The PDK used here is IHP SG13G2 with a modified .lib file: the timing, capacitance and power values were changed, while the .lef, .gds and wire RC files are unchanged. All results below are for the modified .lib, and differ from what the original PDK gives.

<file path="src/rtl/mem_traffic_pkg.sv">
// Shared types and constants for the memory traffic generator.
package mem_traffic_pkg;

    typedef enum logic [2:0] {
        IDLE,
        WRITE,
        READ,
        DRAIN,
        DONE
    } state_e;

    localparam logic [7:0] DEFAULT_SEED = 8'hA5;
    localparam int         ERR_CNT_W    = 8;

endpackage

</file>
<file path="src/rtl/mem_traffic_gen.sv">
// Write-then-read-back traffic generator for a single-port, registered-read memory.
// Optional first-mismatch capture ports are built when MEM_TRAFFIC_GEN_ERR_CAPTURE_EN is defined.
module mem_traffic_gen
    import mem_traffic_pkg::*;
#(
    parameter int                 ADDR_W = 4,
    parameter int                 DATA_W = 8,
    parameter logic [DATA_W-1:0]  SEED   = DATA_W'(DEFAULT_SEED)
) (
    input  logic                 clk_i,
    input  logic                 rst_ni,
    input  logic                 start_i,
    output logic                 we_o,
    output logic [ADDR_W-1:0]    addr_o,
    output logic [DATA_W-1:0]    wdata_o,
    input  logic [DATA_W-1:0]    rdata_i,
    output logic                 busy_o,
    output logic                 done_o,
    output logic [ERR_CNT_W-1:0] err_cnt_o,
`ifdef MEM_TRAFFIC_GEN_ERR_CAPTURE_EN
    output logic                 err_vld_o,
    output logic [ADDR_W-1:0]    err_addr_o,
    output logic [DATA_W-1:0]    err_exp_o,
    output logic [DATA_W-1:0]    err_got_o,
`endif
    output logic                 pass_o
);

    localparam logic [ADDR_W-1:0] LAST_ADDR = '1;

    state_e               state_q, state_d;
    logic [ADDR_W-1:0]    addr_q;
    logic [7:0]           run_q;
    logic [ERR_CNT_W-1:0] err_q;
    logic                 chk_vld_q;
    logic [DATA_W-1:0]    exp_q;
    logic [DATA_W-1:0]    pattern;
    logic                 start_ok;
    logic                 mismatch;

    // Expected data for the address currently presented to the memory.
    assign pattern  = (SEED ^ DATA_W'(run_q)) + DATA_W'(addr_q);
    assign start_ok = start_i && (state_q == IDLE || state_q == DONE);
    assign mismatch = chk_vld_q && (rdata_i != exp_q);

    // NOTE: every signal assigned in an always_comb gets a default first, so no latch can be inferred.
    always_comb begin
        state_d = state_q;
        unique case (state_q)
            IDLE, DONE: if (start_i) state_d = WRITE;
            WRITE:      if (addr_q == LAST_ADDR) state_d = READ;
            READ:       if (addr_q == LAST_ADDR) state_d = DRAIN;
            DRAIN:      state_d = DONE;
            default:    state_d = IDLE;
        endcase
    end

    // NOTE: sequential state uses non-blocking assignments so every register samples pre-edge values.
    always_ff @(posedge clk_i or negedge rst_ni) begin
        if (!rst_ni) begin
            state_q   <= IDLE;
            addr_q    <= '0;
            run_q     <= '0;
            err_q     <= '0;
            chk_vld_q <= 1'b0;
            exp_q     <= '0;
        end else begin
            state_q   <= state_d;
            chk_vld_q <= (state_q == READ);
            exp_q     <= pattern;

            if (mismatch && err_q != '1) begin
                err_q <= err_q + ERR_CNT_W'(1);
            end

            if (state_q == WRITE || state_q == READ) begin
                addr_q <= addr_q + ADDR_W'(1);
            end

            if (state_q == DRAIN) begin
                run_q <= run_q + 8'd1;
            end

            if (start_ok) begin
                addr_q <= '0;
                err_q  <= '0;
            end
        end
    end

`ifdef MEM_TRAFFIC_GEN_ERR_CAPTURE_EN
    logic [ADDR_W-1:0] chk_addr_q;

    // Only the first mismatch of a run is kept; later ones leave the capture alone.
    always_ff @(posedge clk_i or negedge rst_ni) begin
        if (!rst_ni) begin
            chk_addr_q <= '0;
            err_vld_o  <= 1'b0;
            err_addr_o <= '0;
            err_exp_o  <= '0;
            err_got_o  <= '0;
        end else begin
            chk_addr_q <= addr_q;
            if (start_ok) begin
                err_vld_o  <= 1'b0;
                err_addr_o <= '0;
                err_exp_o  <= '0;
                err_got_o  <= '0;
            end else if (mismatch && !err_vld_o) begin
                err_vld_o  <= 1'b1;
                err_addr_o <= chk_addr_q;
                err_exp_o  <= exp_q;
                err_got_o  <= rdata_i;
            end
        end
    end
`endif

    always_comb begin
        we_o      = (state_q == WRITE);
        addr_o    = (state_q == WRITE || state_q == READ) ? addr_q : '0;
        wdata_o   = (state_q == WRITE) ? pattern : '0;
        busy_o    = (state_q == WRITE || state_q == READ || state_q == DRAIN);
        done_o    = (state_q == DONE);
        err_cnt_o = err_q;
        pass_o    = (state_q == DONE) && (err_q == '0);
    end

endmodule
</file>
<file path="config.mk">
export PLATFORM = ihp-sg13g2
export DESIGN_NAME = mem_traffic_gen
export DESIGN_NICKNAME = d
export VERILOG_FILES = /design/src/rtl/mem_traffic_pkg.sv /design/src/rtl/mem_traffic_gen.sv
export SDC_FILE = /design/constraint.sdc
export NUM_CORES = 1
export LEC_CHECK = 0
export BUFFER_PORTS_ARGS = -buffer_cell sg13g2_buf_2
export CAP_MARGIN = 20
export CORE_MARGIN = 17
export CORE_UTILIZATION = 45
export DETAILED_ROUTE_END_ITERATION = 16
export LIB_FILES = /design/modified/sg13g2_stdcell_typ_1p20V_25C.lib
export MAX_ROUTING_LAYER = Metal4
export PLACE_DENSITY = 0.65
export SYNTH_ARGS = -nofsm -noshare
export SYNTH_HDL_FRONTEND = slang
export SYNTH_SLANG_ARGS = --single-unit
</file>
<file path="constraint.sdc">
create_clock -name clk_i -period 5.51 [get_ports clk_i]
set_input_delay 0.551 -clock clk_i [delete_from_list [all_inputs] [get_ports clk_i]]
set_output_delay 0.551 -clock clk_i [all_outputs]
set_load 0.02 [all_outputs]
</file>
<file path="ihp-sg13g2_excerpts/config.mk">
# Excerpt of ihp-sg13g2/config.mk
# A value set with ?= is a default, which the design's own settings replace.
export DONT_USE_CELLS += \
sg13g2_lgcp_1 \
sg13g2_sighold \
sg13g2_slgcp_1 \
sg13g2_dfrbp_2
export IO_PLACER_V ?= Metal2
export IO_PLACER_H ?= Metal3
export MIN_ROUTING_LAYER    ?= Metal2
export MAX_ROUTING_LAYER    ?= Metal5
</file>
<file path="ihp-sg13g2_excerpts/tech.lef">
# Excerpt of ihp-sg13g2/lef/sg13g2_tech.lef
LAYER Metal2
  TYPE ROUTING ;
  DIRECTION VERTICAL ;
  PITCH 0.48 ;
  WIDTH 0.20 ;
END Metal2
LAYER Metal3
  TYPE ROUTING ;
  DIRECTION HORIZONTAL ;
  PITCH 0.42 ;
  WIDTH 0.20 ;
END Metal3
LAYER Metal4
  TYPE ROUTING ;
  DIRECTION VERTICAL ;
  PITCH 0.48 ;
  WIDTH 0.20 ;
END Metal4
LAYER Metal5
  TYPE ROUTING ;
  DIRECTION HORIZONTAL ;
  PITCH 0.42 ;
  WIDTH 0.20 ;
END Metal5
# Excerpt of ihp-sg13g2/lef/sg13g2_stdcell.lef
SITE CoreSite
  CLASS CORE ;
  SIZE 0.48 BY 3.78 ;
END CoreSite
</file>
<file path="ihp-sg13g2_excerpts/setRC.tcl">
# Excerpt of ihp-sg13g2/setRC.tcl
# Resistance in kohm and capacitance in pF, per um of wire. Final timing uses extracted values instead.
set_layer_rc -layer Metal2 -resistance 2.53519E-03 -capacitance 1.69121E-04
set_layer_rc -layer Metal3 -resistance 1.54329E-03 -capacitance 1.82832E-04
set_layer_rc -layer Metal4 -resistance 6.31424E-04 -capacitance 1.66454E-04
set_layer_rc -layer Metal5 -resistance 6.84051E-04 -capacitance 8.57431E-05
set_wire_rc -signal -resistance 2.07259E-03 -capacitance 1.73072E-04
set_wire_rc -clock -resistance 2.48603E-03 -capacitance 1.44812E-04
</file>
<file path="ihp-sg13g2_excerpts/modified/cells.lib">
/* Modified .lib (not the original IHP SG13G2 values) */
/* An excerpt, not the whole library; the values are the modified ones that the flow read. It holds,
   for a selection of cell families, the type with the most instances after synthesis of the first
   run. It also covers part of the worst setup path after layout of the first run. Some of that
   path's arcs have their delay table, with only the index points near the path's slews and loads.
   Of an arc's conditions, only those that set its delay on the path are kept. The other tables are
   samples, cut to their first index points. Everything else is left out. */
/* /design/modified/sg13g2_stdcell_typ_1p20V_25C.lib (modified) */
library (sg13g2_stdcell_typ_1p20V_25C) {
  delay_model : table_lookup;
  capacitive_load_unit (1,pf);
  leakage_power_unit : "1pW";
  time_unit : "1ns";
  voltage_unit : "1V";
  nom_voltage : 1.2;
  power_lut_template (POWER_7x7ds1) {
    variable_1 : input_transition_time;
    variable_2 : total_output_net_capacitance;
  }
  lu_table_template (TIMING_DELAY_7x7ds1) {
    variable_1 : input_net_transition;
    variable_2 : total_output_net_capacitance;
  }
  power_lut_template (passive_POWER_7x1ds1) {
    variable_1 : input_transition_time;
  }
  cell (sg13g2_a21oi_1) {
    area : 9.072;
    cell_leakage_power : 175.15;
    pin (Y) {
      direction : "output";
      function : "!((A1*A2)+B1)";
    }
    pin (A1) {
      direction : "input";
      capacitance : 0.00280295;
    }
    pin (A2) {
      direction : "input";
      capacitance : 0.00283603;
    }
    pin (B1) {
      direction : "input";
      capacitance : 0.00267681;
    }
  }
  cell (sg13g2_a21oi_2) {
    area : 14.5152;
    pin (Y) {
      direction : "output";
      function : "!((A1*A2)+B1)";
      timing () {
        related_pin : "A2";
        timing_sense : negative_unate;
        timing_type : combinational;
        cell_rise (TIMING_DELAY_7x7ds1) {
          index_1 ("0.0186, 0.0966, 0.174, 0.3294");
          index_2 ("0.001, 0.0468");
          values ( \
            "0.0821026, 0.299014", \
            "0.126463, 0.352358", \
            "0.152202, 0.397173", \
            "0.185219, 0.476335" \
          );
        }
      }
    }
    pin (A1) {
      direction : "input";
      capacitance : 0.00540613;
    }
    pin (A2) {
      direction : "input";
      capacitance : 0.00565466;
    }
    pin (B1) {
      direction : "input";
      capacitance : 0.0052453;
    }
  }
  cell (sg13g2_and2_1) {
    area : 9.072;
    cell_leakage_power : 266.963;
    pin (X) {
      direction : "output";
      function : "(A*B)";
      timing () {
        related_pin : "A";
        timing_sense : positive_unate;
        timing_type : combinational;
        cell_rise (TIMING_DELAY_7x7ds1) {
          index_1 ("0.0186, 0.0966, 0.174");
          index_2 ("0.001, 0.0234");
          values ( \
            "0.0848608, 0.172905", \
            "0.126064, 0.215354", \
            "0.153102, 0.24345" \
          );
        }
      }
    }
    pin (A) {
      direction : "input";
      capacitance : 0.00236458;
    }
    pin (B) {
      direction : "input";
      capacitance : 0.00235859;
    }
  }
  cell (sg13g2_buf_1) {
    area : 7.2576;
    pin (X) {
      direction : "output";
      function : "A";
      timing () {
        related_pin : "A";
        timing_sense : positive_unate;
        timing_type : combinational;
        cell_rise (TIMING_DELAY_7x7ds1) {
          index_1 ("0.0966, 0.174");
          index_2 ("0.001, 0.0234");
          values ( \
            "0.141886, 0.25518", \
            "0.177477, 0.292032" \
          );
        }
      }
    }
    pin (A) {
      direction : "input";
      capacitance : 0.00192388;
    }
  }
  cell (sg13g2_buf_2) {
    area : 9.072;
    cell_leakage_power : 190.622;
    pin (X) {
      direction : "output";
      function : "A";
    }
    pin (A) {
      direction : "input";
      capacitance : 0.00222637;
    }
  }
  cell (sg13g2_dfrbpq_1) {
    area : 48.9888;
    cell_leakage_power : 786.195;
    pin (Q) {
      direction : "output";
      function : "IQ";
      timing () {
        related_pin : "CLK";
        timing_sense : non_unate;
        timing_type : rising_edge;
        cell_rise (TIMING_DELAY_7x7ds1) {
          index_1 ("0.0186, 0.0966");
          index_2 ("0.0234, 0.039");
          values ( \
            "0.263652, 0.315198", \
            "0.309045, 0.360729" \
          );
        }
      }
    }
    pin (CLK) {
      direction : "input";
      capacitance : 0.00274198;
      internal_power () {
        rise_power (passive_POWER_7x1ds1) {
          index_1 ("0.0186, 0.0966, 0.174");
          values ( \
            "0.0138085, 0.0133256, 0.0133586" \
          );
        }
      }
    }
    pin (D) {
      direction : "input";
      capacitance : 0.00140542;
    }
    pin (RESET_B) {
      direction : "input";
      capacitance : 0.00503579;
    }
    ff (IQ,IQN) {
      clear : "RESET_B'";
      clocked_on : "CLK";
      next_state : "D";
    }
  }
  cell (sg13g2_inv_1) {
    area : 5.4432;
    cell_leakage_power : 106.475;
    pin (Y) {
      direction : "output";
      function : "!(A)";
      timing () {
        related_pin : "A";
        timing_sense : negative_unate;
        timing_type : combinational;
        cell_rise (TIMING_DELAY_7x7ds1) {
          index_1 ("0.0186, 0.0966, 0.174");
          index_2 ("0.001, 0.0234");
          values ( \
            "0.0341374, 0.140929", \
            "0.0661234, 0.211449", \
            "0.0821024, 0.26731" \
          );
        }
      }
    }
    pin (A) {
      direction : "input";
      capacitance : 0.00246601;
    }
  }
  cell (sg13g2_mux2_1) {
    area : 18.144;
    cell_leakage_power : 399.069;
    pin (X) {
      direction : "output";
      function : "(!S*A0)+(S*A1)";
      timing () {
        related_pin : "S";
        timing_sense : negative_unate;
        timing_type : combinational;
        when : "(A0 * !A1)";
        cell_rise (TIMING_DELAY_7x7ds1) {
          index_1 ("0.174, 0.3294");
          index_2 ("0.001, 0.0234, 0.039");
          values ( \
            "0.345929, 0.487342, 0.576322", \
            "0.405895, 0.547438, 0.636545" \
          );
        }
      }
    }
    pin (A0) {
      direction : "input";
      capacitance : 0.00286397;
    }
    pin (A1) {
      direction : "input";
      capacitance : 0.00297115;
    }
    pin (S) {
      direction : "input";
      capacitance : 0.00520182;
    }
  }
  cell (sg13g2_nand3_1) {
    area : 9.072;
    cell_leakage_power : 142.111;
    pin (Y) {
      direction : "output";
      function : "!(A*B*C)";
      timing () {
        related_pin : "B";
        timing_sense : negative_unate;
        timing_type : combinational;
        cell_fall (TIMING_DELAY_7x7ds1) {
          index_1 ("0.174, 0.3294");
          index_2 ("0.001, 0.0234");
          values ( \
            "0.132119, 0.348817", \
            "0.163773, 0.422682" \
          );
        }
      }
    }
    pin (A) {
      direction : "input";
      capacitance : 0.00239021;
    }
    pin (B) {
      direction : "input";
      capacitance : 0.00249788;
    }
    pin (C) {
      direction : "input";
      capacitance : 0.00247271;
    }
  }
  cell (sg13g2_nor2_1) {
    area : 7.2576;
    cell_leakage_power : 177.456;
    pin (Y) {
      direction : "output";
      function : "!(A+B)";
      timing () {
        related_pin : "A";
        timing_sense : negative_unate;
        timing_type : combinational;
        cell_rise (TIMING_DELAY_7x7ds1) {
          index_1 ("0.0186, 0.0966");
          index_2 ("0.001, 0.0234, 0.039");
          values ( \
            "0.0750867, 0.309521, 0.470226", \
            "0.117443, 0.365232, 0.526477" \
          );
        }
      }
      internal_power () {
        related_pin : "B";
        rise_power (POWER_7x7ds1) {
          index_1 ("0.0186, 0.0966");
          index_2 ("0.001, 0.0234, 0.039");
          values ( \
            "0.00362848, 0.00430715, 0.00431122", \
            "0.00349298, 0.0038957, 0.0039534" \
          );
        }
      }
    }
    pin (A) {
      direction : "input";
      capacitance : 0.00304068;
    }
    pin (B) {
      direction : "input";
      capacitance : 0.00291906;
    }
  }
  cell (sg13g2_o21ai_1) {
    area : 9.072;
    cell_leakage_power : 227.952;
    pin (Y) {
      direction : "output";
      function : "!((A1+A2)*B1)";
      timing () {
        related_pin : "A1";
        timing_sense : negative_unate;
        timing_type : combinational;
        cell_rise (TIMING_DELAY_7x7ds1) {
          index_1 ("0.0186, 0.0966, 0.174");
          index_2 ("0.001, 0.0234");
          values ( \
            "0.0942465, 0.315314", \
            "0.134441, 0.361005", \
            "0.160576, 0.400109" \
          );
        }
      }
    }
    pin (A1) {
      direction : "input";
      capacitance : 0.00340527;
    }
    pin (A2) {
      direction : "input";
      capacitance : 0.00337401;
    }
    pin (B1) {
      direction : "input";
      capacitance : 0.00324173;
    }
  }
  cell (sg13g2_or2_1) {
    area : 9.072;
    cell_leakage_power : 187.279;
    pin (X) {
      direction : "output";
      function : "(A+B)";
      timing () {
        related_pin : "A";
        timing_sense : positive_unate;
        timing_type : combinational;
        cell_rise (TIMING_DELAY_7x7ds1) {
          index_1 ("0.0186, 0.0966, 0.174");
          index_2 ("0.001, 0.0234, 0.039");
          values ( \
            "0.0901867, 0.195746, 0.265238", \
            "0.149649, 0.256045, 0.325622", \
            "0.187995, 0.295782, 0.365294" \
          );
        }
      }
    }
    pin (A) {
      direction : "input";
      capacitance : 0.00199969;
    }
    pin (B) {
      direction : "input";
      capacitance : 0.00186067;
    }
  }
  cell (sg13g2_xnor2_1) {
    area : 14.5152;
    cell_leakage_power : 336.947;
    pin (Y) {
      direction : "output";
      function : "!(A^B)";
      timing () {
        related_pin : "A";
        timing_sense : non_unate;
        timing_type : combinational;
        cell_rise (TIMING_DELAY_7x7ds1) {
          index_1 ("0.0186, 0.0966, 0.174");
          index_2 ("0.001, 0.0234");
          values ( \
            "0.0630995, 0.216241", \
            "0.0950478, 0.253556", \
            "0.114895, 0.285786" \
          );
        }
      }
      internal_power () {
        related_pin : "B";
        rise_power (POWER_7x7ds1) {
          index_1 ("0.0186, 0.0966, 0.174");
          index_2 ("0.001, 0.0234, 0.039");
          values ( \
            "0.00851149, 0.00847611, 0.00828301", \
            "0.00815069, 0.00831938, 0.00827839", \
            "0.00815666, 0.00833429, 0.00827545" \
          );
        }
      }
    }
    pin (A) {
      direction : "input";
      capacitance : 0.00590288;
    }
    pin (B) {
      direction : "input";
      capacitance : 0.00534273;
    }
  }
}
</file>
# results with the modified .lib
# The excerpt's cells in the synthesized netlist of the first run
# cell_type count area_um2
set synth_cell_usage {}
lappend synth_cell_usage {dfrbpq_1 32 1567.6}
lappend synth_cell_usage {nor2_1 20 145.2}
lappend synth_cell_usage {xnor2_1 18 261.3}
lappend synth_cell_usage {and2_1 15 136.1}
lappend synth_cell_usage {inv_1 13 70.8}
lappend synth_cell_usage {nand3_1 9 81.6}
lappend synth_cell_usage {a21oi_1 8 72.6}
lappend synth_cell_usage {o21ai_1 6 54.4}
lappend synth_cell_usage {mux2_1 5 90.7}
lappend synth_cell_usage {buf_2 4 36.3}
lappend synth_cell_usage {or2_1 2 18.1}
lappend synth_cell_usage {buf_1 2 14.5}
lappend synth_cell_usage {a21oi_2 1 14.5}
lappend synth_cell_usage {{other types (17)} 53 669.5}
lappend synth_cell_usage {{all cells} 188 3233.3}

# Worst setup path after layout of the first run, arc by arc
# Extracted parasitics: loads include the wires, and delays are computed at the effective capacitance, not at the whole load.
dict set report layout_launch {
  path_type {register -> output}
  launch_clk_at_ns 0.4057
}
# cell_type arc edges wire_delay_in_ns input_slew_ns load_cap_pF cell_delay_ns t_out_ns
set layout_path_arcs {}
lappend layout_path_arcs {dfrbpq_1 {CLK -> Q} {rise -> rise} 0.0000 0.0673 0.0276 0.3057 0.7114}
lappend layout_path_arcs {buf_1 {A -> X} {rise -> rise} 0.0001 0.1400 0.0228 0.2728 0.9843}
lappend layout_path_arcs {a221oi_1 {B2 -> Y} {rise -> fall} 0.0002 0.1718 0.0065 0.2060 1.1905}
lappend layout_path_arcs {a21oi_2 {A2 -> Y} {fall -> rise} 0.0000 0.1667 0.0205 0.2534 1.4440}
lappend layout_path_arcs {nand3_1 {B -> Y} {rise -> fall} 0.0002 0.1889 0.0131 0.2539 1.6980}
lappend layout_path_arcs {mux2_1 {S -> X} {fall -> rise} 0.0002 0.1992 0.0030 0.3682 2.0664}
lappend layout_path_arcs {buf_2 {A -> X} {rise -> rise} 0.0000 0.0759 0.0259 0.2084 2.2749}
dict set report layout_capture {
  arrival_ns 2.2755
  required_time_ns 4.9590
  path_slack_ns 2.6835
}

# results with the modified .lib
==> impl_results.md, run 1 <==
* Final Hold Fails at 0
* Leakage at 0.3254 uW
* Pwr/cell area at 262.4 nW/um^2
* Fin area at around 3600 um^2
* Core Box Area at between 6000 and 7000 um^2
* Tap cells at 0
* Metal4 routed WL at ~40 um
* Max-fanout violation count at 0
* Register area share after synthesis at 48.48%
* VDD IR max at 1272 uV
* CTS tree: built
* Post-DRT Antenna Nets at 0
* CP top delay family: buffers and inverters
* Tcrit/Tclk final at 51.30%
* Drt first pass iters at 4
* Worst slack, placed at 3.057 ns
* Worst Reg-to-Reg Cells at 5
* Top cell type by total area after synthesis: dfrbpq_1
* CTS root buf: buf_4
* Critical R2R Launch: err_cnt_o[0]
* Yosys reg bits at 32
* GR Util All Layers at ~8.2%
* Initial antenna violation count at 0
* Metal2 wire length at between 3 and 4 mm
* Crit-path cells: buf_1, a221oi_1, a21oi_2, nand3_1, mux2_1, buf_2
* Hold buffers post-CTS at 0
* Final #Nets at approximately 240
* Worst skew pair latency at 0.41 ns
* Via/cell ratio at around 6.0
* Worst Path Max Fanout at 6
* Num Clock Sinks at 32
* Antenna Cells at 0
* Min Tclk post-route at ~2.8 ns
* Row cnt at 21
* Final setup viols at 0
* Share of the synthesized area in the top cell type at 48.48%
* Arr. time, crit path at between 2 and 2.5 ns
* Total power at 951.8 uW
* Total Wirelength at 5.524 mm
* Post-Syn Area at 3233 um^2
* Clock Skew at 0.008774 ns
* Pin count of the biggest net entering global routing at 9
* CTS Buffer Depth at 2
* DR DRC count at 0
* Synth warn at 1
* Crit Path Category: register to primary output
* Chip height at 118.8 um
* CP max stage delay at 0.37 ns
* Mapped Nets at slightly below 200
* Status: finished clean
* Die span in x at 118.8 um
* Slew Viols, Final at 0
* Final Wtd Congestion at 0.5754
* Worst-margin pin slew at 0.6321 ns
* Vias in the first global route at 1,439
* Initial drt markers at around 100
* Inserted Clock Buffers at 9
* Worst reg2reg path endpoint: err_cnt_o[3]
* Share of layout cells above drive strength 1 at 20.78%
* Post-route setup slack at 2.684 ns
* # IOs at 35
* Slowest CP cell: mux2_1
* Max_slew headroom at 74.79%
* Top cells by area, synth: dfrbpq_1, xnor2_1, xor2_1
* Post-CTS Setup Bufs at 0
* Hpwl dp at 4.364 mm
* Buffers & Inverters on Critical Path at 2
* Critical path depth at 6
* Highest clock rate at 353.8 MHz
* CP startpoint: addr_q[1]
* Setup crit end: wdata_o[7]
* Post-Syn Instances at 188
* Reg-to-reg setup timing slack at 3.42 ns
* Area after DPL at 3496 um^2
* Worst EP required at 4.96 ns
* GRT Residual Overflow at 0
* H-tree depth at 3
* Wire length of the first global-routing pass at 9.100 mm
* Initial Util at 48.21%
* Metal3 wire length at 2.174 mm
* Crit path capture type: primary output
* Startpoint Class: register
* Final setup TNS at 0 ns
* Clock-pin slew on the worst setup and hold paths at approximately 0.070 ns
* Area grow syn2layout at 12.18%
* Port bufs at 34
* Mapped Avg Cell Area at 17.20 um^2
* Die Footprint at 14,110 um^2
* RSZ-0062 raised after global routing: no
* Routed len/inst at 23.91 um
* Vias at 1,392
* Post-CTS Resized at 0
* Max_cap viols at 0
* Min-Delay Path Class: register to register
* Synth cell types at 30
[state kept, by name, indices dropped and copies added (netlist names)]
| signal | count |
|---|---|
| err_cnt_o | 8 |
| exp_q | 8 |
| chk_vld_q | 1 |
| run_q | 8 |
| addr_q | 4 |
| state_q | 3 |
[cell usage after synthesis]
library cell	count
nor2b_2	1
and4_1	2
nor3_1	1
nand2_1	8
xnor2_1	18
nor4_1	2
o21ai_1	6
a21o_1	2
or3_1	1
buf_2	4
and2_1	15
mux2_1	5
inv_1	13
buf_16	1
nand3_1	9
and3_1	1
nand4_1	5
nand2b_1	7
nor2b_1	1
a21oi_1	8
xor2_1	13
nor2_1	20
or2_1	2
and3_2	1
a221oi_1	4
a21oi_2	1
nand3b_1	1
nor4_2	2
dfrbpq_1	32
buf_1	2
[worst register-to-register path: stages (launching register included)]
cell and delay (ns):
dfrbpq_1 0.30, and4_1 0.19, and3_2 0.18, a221oi_1 0.57, nand4_1 0.33, mux2_1 0.37
[worst min path at each step]
stage	start	to	slack [ns]	cells after the start
6_report	run_q[4]	run_q[4]	0.38	1
5_1_grt	run_q[4]	run_q[4]	0.40	1
4_1_cts	run_q[4]	run_q[4]	0.38	1
3_5_place_dp	run_q[4]	run_q[4]	0.36	1
3_3_place_gp	run_q[4]	run_q[4]	0.35	1
2_1_floorplan	run_q[4]	run_q[4]	0.32	1
[layout make-up]
cell class	count	area, um^2
timing repair buffer	41	359.3
sequential	32	1568
multi-input combinational	136	1499
clock buffer	9	130.6
inverter	13	70.76
fill	388	3079
[logic make-up (layout without fill, tap and decap cells)]
kind of cell / Yosys count / in the layout / synth area share, %
flip-flops: 32 / 32 / 48.48
AND/OR/NAND/NOR: 79 / 79 / 22.67
XOR/XNOR: 31 / 31 / 13.92
AO/OA/AOI/OAI: 21 / 21 / 6.958
buffers and inverters: 20 / 63 / 5.163
multiplexers: 5 / 5 / 2.806
[metal layers]
metal / global-route usage (%) / part of all wire [%]
Metal2: 16.16 / 60
Metal3: 8.316 / 39
Metal4: 0 / 0.71
Metal5: - / 0
[layout by cell type, fill, tap and decap left out]
master / n
and3_1: 1
dfrbpq_1: 32
mux2_1: 5
nand4_1: 5
xnor2_1: 18
a21oi_1: 8
and2_1: 15
nand3b_1: 1
o21ai_1: 6
nand3_1: 9
or2_1: 2
nand2_1: 8
nor4_2: 2
and3_2: 1
a21oi_2: 1
nor2b_1: 1
nor2_1: 20
buf_1: 7
buf_2: 34
a221oi_1: 4
a21o_1: 2
nor3_1: 1
nor4_1: 2
xor2_1: 13
inv_1: 13
or3_1: 1
and4_1: 2
buf_4: 9
nand2b_1: 7
nor2b_2: 1
[power by group]
group,internal (uW),total (uW),switching [uW]
Combinational,159,300,141
Sequential,467,496,29.0
Clock,104,156,51.5
[through the flow]
| stage | utilization (%) | hold slack [ns] | cells |
|---|---|---|---|
| 2_1_floorplan | - | 0.3226 | 188 |
| 3_3_place_gp | 52.14 | 0.3542 | 222 |
| 3_5_place_dp | 52.14 | 0.3559 | 222 |
| 4_1_cts | 54.09 | 0.3812 | 231 |
| 5_1_grt | 54.09 | 0.4009 | 231 |
| 6_report | 54.09 | 0.3751 | 231 |
(Power assumes the default switching activity.)
==> run 2, diff against run 1 <==
PLACE_DENSITY = 0.68   (was 0.65)
clock period = 2.5 ns   (was 5.51 ns; I/O delays follow)
# results with the modified .lib
==> run 2 against run 1 <==
  * Worst hold slack worse by 0.28 ns
  * Clock power rose by 120%
  * Combinational power increased by 130%
  * Sequential share of layout area fell by 0.69 points
  * Non-clock buffer count up 6
  * Register-to-register slack worse by 2.8 ns
  * Total power grew 120%
  * Flip-flop and latch count unchanged
  * Highest routed layer unchanged
==> impl_results.md, run 2 (same netlist as run 1, synthesis figures left out) <==
* Max_slew headroom at 84.60% (was 74.79%)
* Arr. time, crit path at 2.06 ns (was 2.28 ns)
* Clock-pin slew on the worst setup and hold paths at 0.06 ns (was 0.07 ns)
* Pin count of the biggest net entering global routing at 9 (unchanged)
* Num Clock Sinks at 32 (unchanged)
* Initial drt markers at 92 (was 103)
* Worst EP required at 2.25 ns (was 4.96 ns)
* Slowest CP cell: mux2_1 (unchanged)
* Status: finished clean (unchanged)
* Routing usage on Metal2 at 13.95% (was 16.16%)
* Row cnt at 21 (unchanged)
* Share of layout cells above drive strength 1 at 21.94% (was 20.78%)
* Hold Path Origin: start_i (was run_q[4])
* Core Box Area at 6706 um^2 (unchanged)
* Antenna Cells at 0 (unchanged)
* Chip height at 118.8 um (unchanged)
* RSZ-0062 raised after global routing: no (unchanged)
* Vias at 1,385 (was 1,392)
* GR Util All Layers at 7.769% (was 8.173%)
* Vias in the first global route at 1,428 (was 1,439)
* Die span in x at 118.8 um (unchanged)
* Via/cell ratio at 5.844 (was 6.026)
* Hold buffers post-CTS at 0 (unchanged)
* Placed instance count at 224 (was 222)
* Tap cells at 0 (unchanged)
* Final #Nets at 250 (was 244)
* Inserted Clock Buffers at 9 (unchanged)
* Total Wirelength at 5.286 mm (was 5.524 mm)
* Gr busiest metal: Metal2 (unchanged)
* Worst skew pair latency at 0.41 ns (about the same)
* Pwr/cell area at 575.0 nW/um^2 (was 262.4 nW/um^2)
* Post-route setup slack at 0.1873 ns (was 2.684 ns)
* CTS root buf: buf_4 (unchanged)
* FF+latch area at 1571 um^2 (was 1568 um^2)
* Die Footprint at 14,110 um^2 (unchanged)
* Crit Path Category: register to primary output (unchanged)
* Total power at 2124 uW (was 951.8 uW)
* H-tree depth at 3 (unchanged)
* Reg-to-reg setup timing slack at 0.64 ns (was 3.42 ns)
* CTS Buffer Depth at 2 (unchanged)
* Post-Layout Cell Count at 237 (was 231)
* Wire length of the first global-routing pass at 8.496 mm (was 9.100 mm)
* Drt first pass iters at 4 (unchanged)
* Commonest non-fill, non-tap cell in the layout: buf_2 (unchanged)
* Slew Viols, Final at 0 (unchanged)
* Crit-path cells: nor2b_2, a221oi_1, a21oi_2, nand3_1, mux2_1, buf_8 (was buf_1, a221oi_1, a21oi_2, nand3_1, mux2_1, buf_2)
* Final Wtd Congestion at 0.5994 (was 0.5754)
* Hold path depth at 2 (was 1)
* Min Tclk post-route at 2.313 ns
* Max-fanout violation count at 0 (unchanged)
* Startpoint Class: register (unchanged)
* Worst-margin pin slew at 0.3863 ns (was 0.6321 ns)
* Hpwl dp at 4.098 mm (was 4.364 mm)
* Port bufs at 34 (unchanged)
* Worst slack, placed at 0.4920 ns (was 3.057 ns)
* Crit path capture type: primary output (unchanged)
* Metal4 usage at 0% (unchanged)
* GRT Residual Overflow at 0 (unchanged)
* Fillers at 389 (was 388)
* Initial Util at 48.21% (unchanged)
* Final setup viols at 0 (unchanged)
* Final setup TNS at 0 ns (unchanged)
* Tcrit/Tclk final at just over 90%
* Hold Path Sink: state_q[2] (was run_q[4])
* Leakage at 0.3177 uW (was 0.3254 uW)
* DR DRC count at 0 (unchanged)
* Post-DRT Antenna Nets at 0 (unchanged)
* Highest clock rate at 432.4 MHz
* Area grow syn2layout at 14.25% (was 12.18%)
* Min-Delay Path Class: primary input to register (was register to register)
* Worst Path Max Fanout at 5 (was 6)
* # IOs at 35 (unchanged)
* Initial antenna violation count at 0 (unchanged)
* Clock Skew at 0.005111 ns (was 0.008774 ns)
* Critical R2R Launch: err_cnt_o[0] (unchanged)
* Final Hold Fails at 0 (unchanged)
* Worst Reg-to-Reg Cells at 6 (was 5)
* GR Util Metal3 at 8.980% (was 8.316%)
* Worst reg2reg path endpoint: err_cnt_o[4] (was err_cnt_o[3])
* CTS tree: built (unchanged)
* Max_cap viols at 0 (unchanged)
* VDD IR max at 5650 uV (was 1272 uV)
* Hold WS at 0.09348 ns (was 0.3751 ns)
* CP max stage delay at 0.39 ns (was 0.37 ns)
* Most frequent cells in the layout: buf_2, dfrbpq_1, nor2_1 (unchanged)
* Area of the multi-input gates at 1502 um^2 (was 1499 um^2)
* Routed len/inst at 22.30 um (was 23.91 um)
==> run 2: worst max path at each step <==
stage	from	to	slack, ns	cells after the start
floorplan	addr_q[0]	wdata_o[7]	0.57	6
global placement	run_q[0]	wdata_o[7]	0.53	6
detailed placement	addr_q[2]	wdata_o[7]	0.49	6
CTS	addr_q[2]	wdata_o[7]	0.03	6
global route	state_q[0]	wdata_o[7]	0.003	6
finish	addr_q[0]	wdata_o[7]	0.19	6
==> run 2: repair_timing <==
item,CTS,global route
setup buffers,0,4
setup endpoints to repair,0,3
resized for setup,0,5
==> run 2: per-layer routing <==
layer	share of wire, %	routed length, um
Metal2	54	2847
Metal3	45	2364
Metal4	1.4	75
Metal5	0	0
==> run 2: critical path: cells and delay by family (launching register included) <==
kind | cells | cell delay, ns
buf+inv | 1 | 0.18
simple gates | 2 | 0.43
compound gates | 2 | 0.41
flops | 1 | 0.23
mux | 1 | 0.39
==> run 2: report_power, final <==
group	switching, uW	internal, uW
Combinational	303	385
Clock	109	229
Sequential	65.2	1030
Total	477	1650
==> run 2: layout make-up <==
| class | count | area share [%] |
|---|---|---|
| timing repair buffer | 47 | 11.35 |
| clock buffer | 9 | 3.536 |
| inverter | 13 | 1.916 |
| sequential | 32 | 42.53 |
| multi-input combinational | 136 | 40.67 |
==> run 2: metrics by stage <==
step                util, %  cell area, um^2
global route          55.09             3694
detailed placement    52.35             3511
floorplan                 -             3233
CTS                   54.30             3642
global placement      52.35             3511
finish                55.09             3694
==> run 3, diff against run 2 <==
ABC_AREA = 1   (was not set)
# results with the modified .lib
==> run 3 against run 2 <==
  * Count of clock-buffer cells in the layout is the same
  * Critical path type unchanged
  * Utilization grew 0.31 points
  * Die area shrank 0.61%
  * Clock skew grew 0.0034 ns
  * Worst hold slack gained 0.14 ns
  * Total power grew 6.9%
  * First-iteration DRC count grew 20%
  * Clock power is essentially flat
  * Via count grew 1.2%
  * Critical endpoint unchanged
  * Sequential power grew 8%
  * Critical path depth grew 3
==> impl_results.md, run 3 <==
* XOR/XNOR share of the synthesized area at 8.602% (was 13.92%)
* Primary FF master, synth: dfrbpq_1 (unchanged)
* Tap cells at 0 (unchanged)
* Final setup viols at 0 (unchanged)
* Arr. time, crit path at 2.00 ns (was 2.06 ns)
* Slew Viols, Final at 0 (unchanged)
* Pwr/cell area at 614.6 nW/um^2 (was 575.0 nW/um^2)
* Tcrit/Tclk final at 89.90% (was 92.51%)
* Die Footprint at 14,020 um^2 (was 14,110 um^2)
* # IOs at 35 (unchanged)
* Num Clock Sinks at 32 (unchanged)
* Final Wtd Congestion at 0.5654 (was 0.5994)
* Top cells by area, synth: dfrbpq_1, nand2_1, nand3_1 (was dfrbpq_1, xnor2_1, xor2_1)
* Critical R2R Launch: err_cnt_o[2] (was err_cnt_o[0])
* Total Wirelength at 5.087 mm (was 5.286 mm)
* Post-Syn Area at 3206 um^2 (was 3233 um^2)
* Synth top cells by count: nand2_1, inv_1, dfrbpq_1 (was dfrbpq_1, nor2_1, xnor2_1)
* Mapped Nets at 233 (was 199)
* Vias at 1,401 (was 1,385)
* Metal4 routed WL at 23 um (was 75 um)
* RSZ-0062 raised after global routing: no (unchanged)
* Crit path capture type: primary output (unchanged)
* Max_cap viols at 0 (unchanged)
* Routed len/inst at 18.63 um (was 22.30 um)
* Share of the synthesized area in the top cell type at 48.90% (was 48.48%)
* Port bufs at 34 (unchanged)
* Synth warn at 1 (unchanged)
* Worst Path Max Fanout at 5 (unchanged)
* Pin count of the biggest net entering global routing at 9 (unchanged)
* Compound-Gate Fraction of Synth Area at 3.848% (was 6.958%)
* Post-Syn Instances at 222 (was 188)
* Largest family of logic cells by synthesized area: simple AND/OR/NAND/NOR gates (unchanged)
* Worst EP required at 2.25 ns (about the same)
* Chip height at 118.4 um (was 118.8 um)
* GRT Residual Overflow at 0 (unchanged)
* Highest routed metal layer: Metal4 (unchanged)
* CP startpoint: run_q[1] (was addr_q[0])
* Min-Delay Path Class: primary input to asynchronous set/reset pin (was primary input to register)
* Die span in x at 118.4 um (was 118.8 um)
* Via/cell ratio at 5.132 (was 5.844)
* Worst skew pair latency at 0.40 ns (was 0.41 ns)
* Drt first pass iters at 4 (unchanged)
* CTS tree: built (unchanged)
* Max-fanout violation count at 0 (unchanged)
* Metal3 wire length at 1.973 mm (was 2.364 mm)
* Final #Nets at 286 (was 250)
* Hold WS at 0.2332 ns (was 0.09348 ns)
* Wire length of the first global-routing pass at 8.510 mm (was 8.496 mm)
* Mapped Avg Cell Area at 14.44 um^2 (was 17.20 um^2)
* Leakage at 0.3083 uW (was 0.3177 uW)
* Final setup TNS at 0 ns (unchanged)
* Crit Path Category: register to primary output (unchanged)
* Reg-to-reg setup timing slack at 0.54 ns (was 0.64 ns)
* Cell with the most instances after synthesis: nand2_1 (was dfrbpq_1)
* Multiplexer share of the synthesized area at 0% (was 2.806%)
* Clock Skew at 0.008506 ns (was 0.005111 ns)
* Startpoint Class: register (unchanged)
* Initial antenna violation count at 0 (unchanged)
* Share of layout cells above drive strength 1 at 21.25% (was 21.94%)
* Clock-pin slew on the worst setup and hold paths at 0.07 ns (was 0.06 ns)
* Core Box Area at 6668 um^2 (was 6706 um^2)
* Most frequent cells in the layout: nand2_1, inv_1, buf_2 (was buf_2, dfrbpq_1, nor2_1)
* Register area share after synthesis at 48.90% (was 48.48%)
* Commonest non-fill, non-tap cell in the layout: nand2_1 (was buf_2)
* Antenna Cells at 0 (unchanged)
* Initial drt markers at 110 (was 92)
* Min Tclk post-route at 2.247 ns (was 2.313 ns)
* Metal2 wire length at 3.090 mm (was 2.847 mm)
* Synth cell types at 25 (was 30)
* Hold buffers post-CTS at 0 (unchanged)
* Top cell type by total area after synthesis: dfrbpq_1 (unchanged)
* Status: finished clean (unchanged)
* Post-DRT Antenna Nets at 0 (unchanged)
* Max_slew headroom at 82.95% (was 84.60%)
* DR DRC count at 0 (unchanged)
* CTS Buffer Depth at 2 (unchanged)
* Highest clock rate at 444.9 MHz (was 432.4 MHz)
* H-tree depth at 3 (unchanged)
* Vias in the first global route at 1,465 (was 1,428)
* Setup crit end: wdata_o[7] (unchanged)
* Final Hold Fails at 0 (unchanged)
* Inserted Clock Buffers at 9 (unchanged)
* Area grow syn2layout at 15.22% (was 14.25%)
* Fillers at 401 (was 389)
* Row cnt at 21 (unchanged)
* GR Util All Layers at 7.670% (was 7.769%)
* Worst reg2reg path endpoint: err_cnt_o[6] (was err_cnt_o[4])
* CTS root buf: buf_4 (unchanged)
* Yosys reg bits at 32 (unchanged)
* Worst Reg-to-Reg Cells at 11 (was 6)
* Initial Util at 48.08% (was 48.21%)
* Simple-Gate Fraction of Synth Area at 30.22% (was 22.67%)
* Hpwl dp at 4.033 mm (was 4.098 mm)
* VDD IR max at 4764 uV (was 5650 uV)
* Worst-margin pin slew at 0.4276 ns (was 0.3863 ns)
-- run 3: cell count changes after synthesis, sizes merged, moves of 5 or more --
| cell | previous run | this run |
|---|---|---|
| nand2b | 7 | 12 |
| mux2 | 5 | 0 |
| nand2 | 8 | 51 |
| xnor2 | 18 | 13 |
| o21ai | 6 | 11 |
| nor2 | 20 | 13 |
| a21oi | 9 | 1 |
| and2 | 15 | 1 |
| inv | 13 | 41 |
| nand3 | 9 | 25 |
| xor2 | 13 | 6 |
-- run 3: repair_timing --
action / CTS / global route
setup buffers: 0 / 3
hold endpoints to repair: 0 / 0
resized for setup: 0 / 3
endpoints found under the setup margin: 0 / 4
-- run 3: area by class of cell --
type                    instances  area (um^2)  share of cell area (%)
inverters                      41        230.4                   6.238
multi-input cells             146         1375                   37.23
clock buffers                   9        130.6                   3.536
flip-flops and latches         32         1569                   42.49
repair buffers                 45        388.3                   10.51
-- run 3: stage by stage --
| step | setup WS [ns] | std cells | util, % | instance area [um^2] | power [uW] |
|---|---|---|---|---|---|
| after global placement | 0.5635 | 261 | 52.98 | 3533 | 1936 |
| after detailed placement | 0.4879 | 261 | 52.98 | 3533 | 1940 |
| after global routing | 0.003405 | 273 | 55.40 | 3694 | 2401 |
| final | 0.2526 | 273 | 55.40 | 3694 | 2270 |
| after CTS | 0.02419 | 270 | 54.94 | 3663 | 2270 |
| after floorplan | 0.6835 | 222 | - | 3206 | 1721 |
-- run 3: cell families (layout without fill, tap and decap cells) --
logic type,Yosys count,after routing
AO/OA/AOI/OAI,13,13
buffers and inverters,44,95
AND/OR/NAND/NOR,114,114
flip-flops,32,32
XOR/XNOR,19,19
-- run 3: worst min path at each step --
stage | from | endpoint | slack, ns | depth (start not counted)
floorplan | run_q[5] | run_q[5] | 0.31 | 1
global placement | run_q[5] | run_q[5] | 0.33 | 1
detailed placement | run_q[5] | run_q[5] | 0.33 | 1
CTS | rst_ni | state_q[0] | 0.21 | 1
global route | rst_ni | state_q[0] | 0.21 | 1
finish | rst_ni | state_q[0] | 0.23 | 1
-- run 3: routing by layer --
metal | up-vias | global-route usage [%]
Metal4 | 0 | 0
Metal1 | 812 | -
Metal3 | 8 | 7.964
Metal5 | - | -
Metal2 | 581 | 14.95
-- run 3: worst max-delay path, cell delays in order, from the launching register on --
cell and delay, ns:
dfrbpq_1 0.30, xor2_1 0.19, nand2_1 0.11, nand3_1 0.09, nand3_1 0.12, nand2_2 0.10
nand4_1 0.17, xnor2_1 0.18, nor2b_1 0.12, buf_2 0.22
-- run 3: power breakdown --
| group | switching [uW] | internal, uW |
|---|---|---|
| clock | 107 | 229 |
| combinational | 359 | 382 |
| sequential | 70.3 | 1120 |
| total | 536 | 1730 |
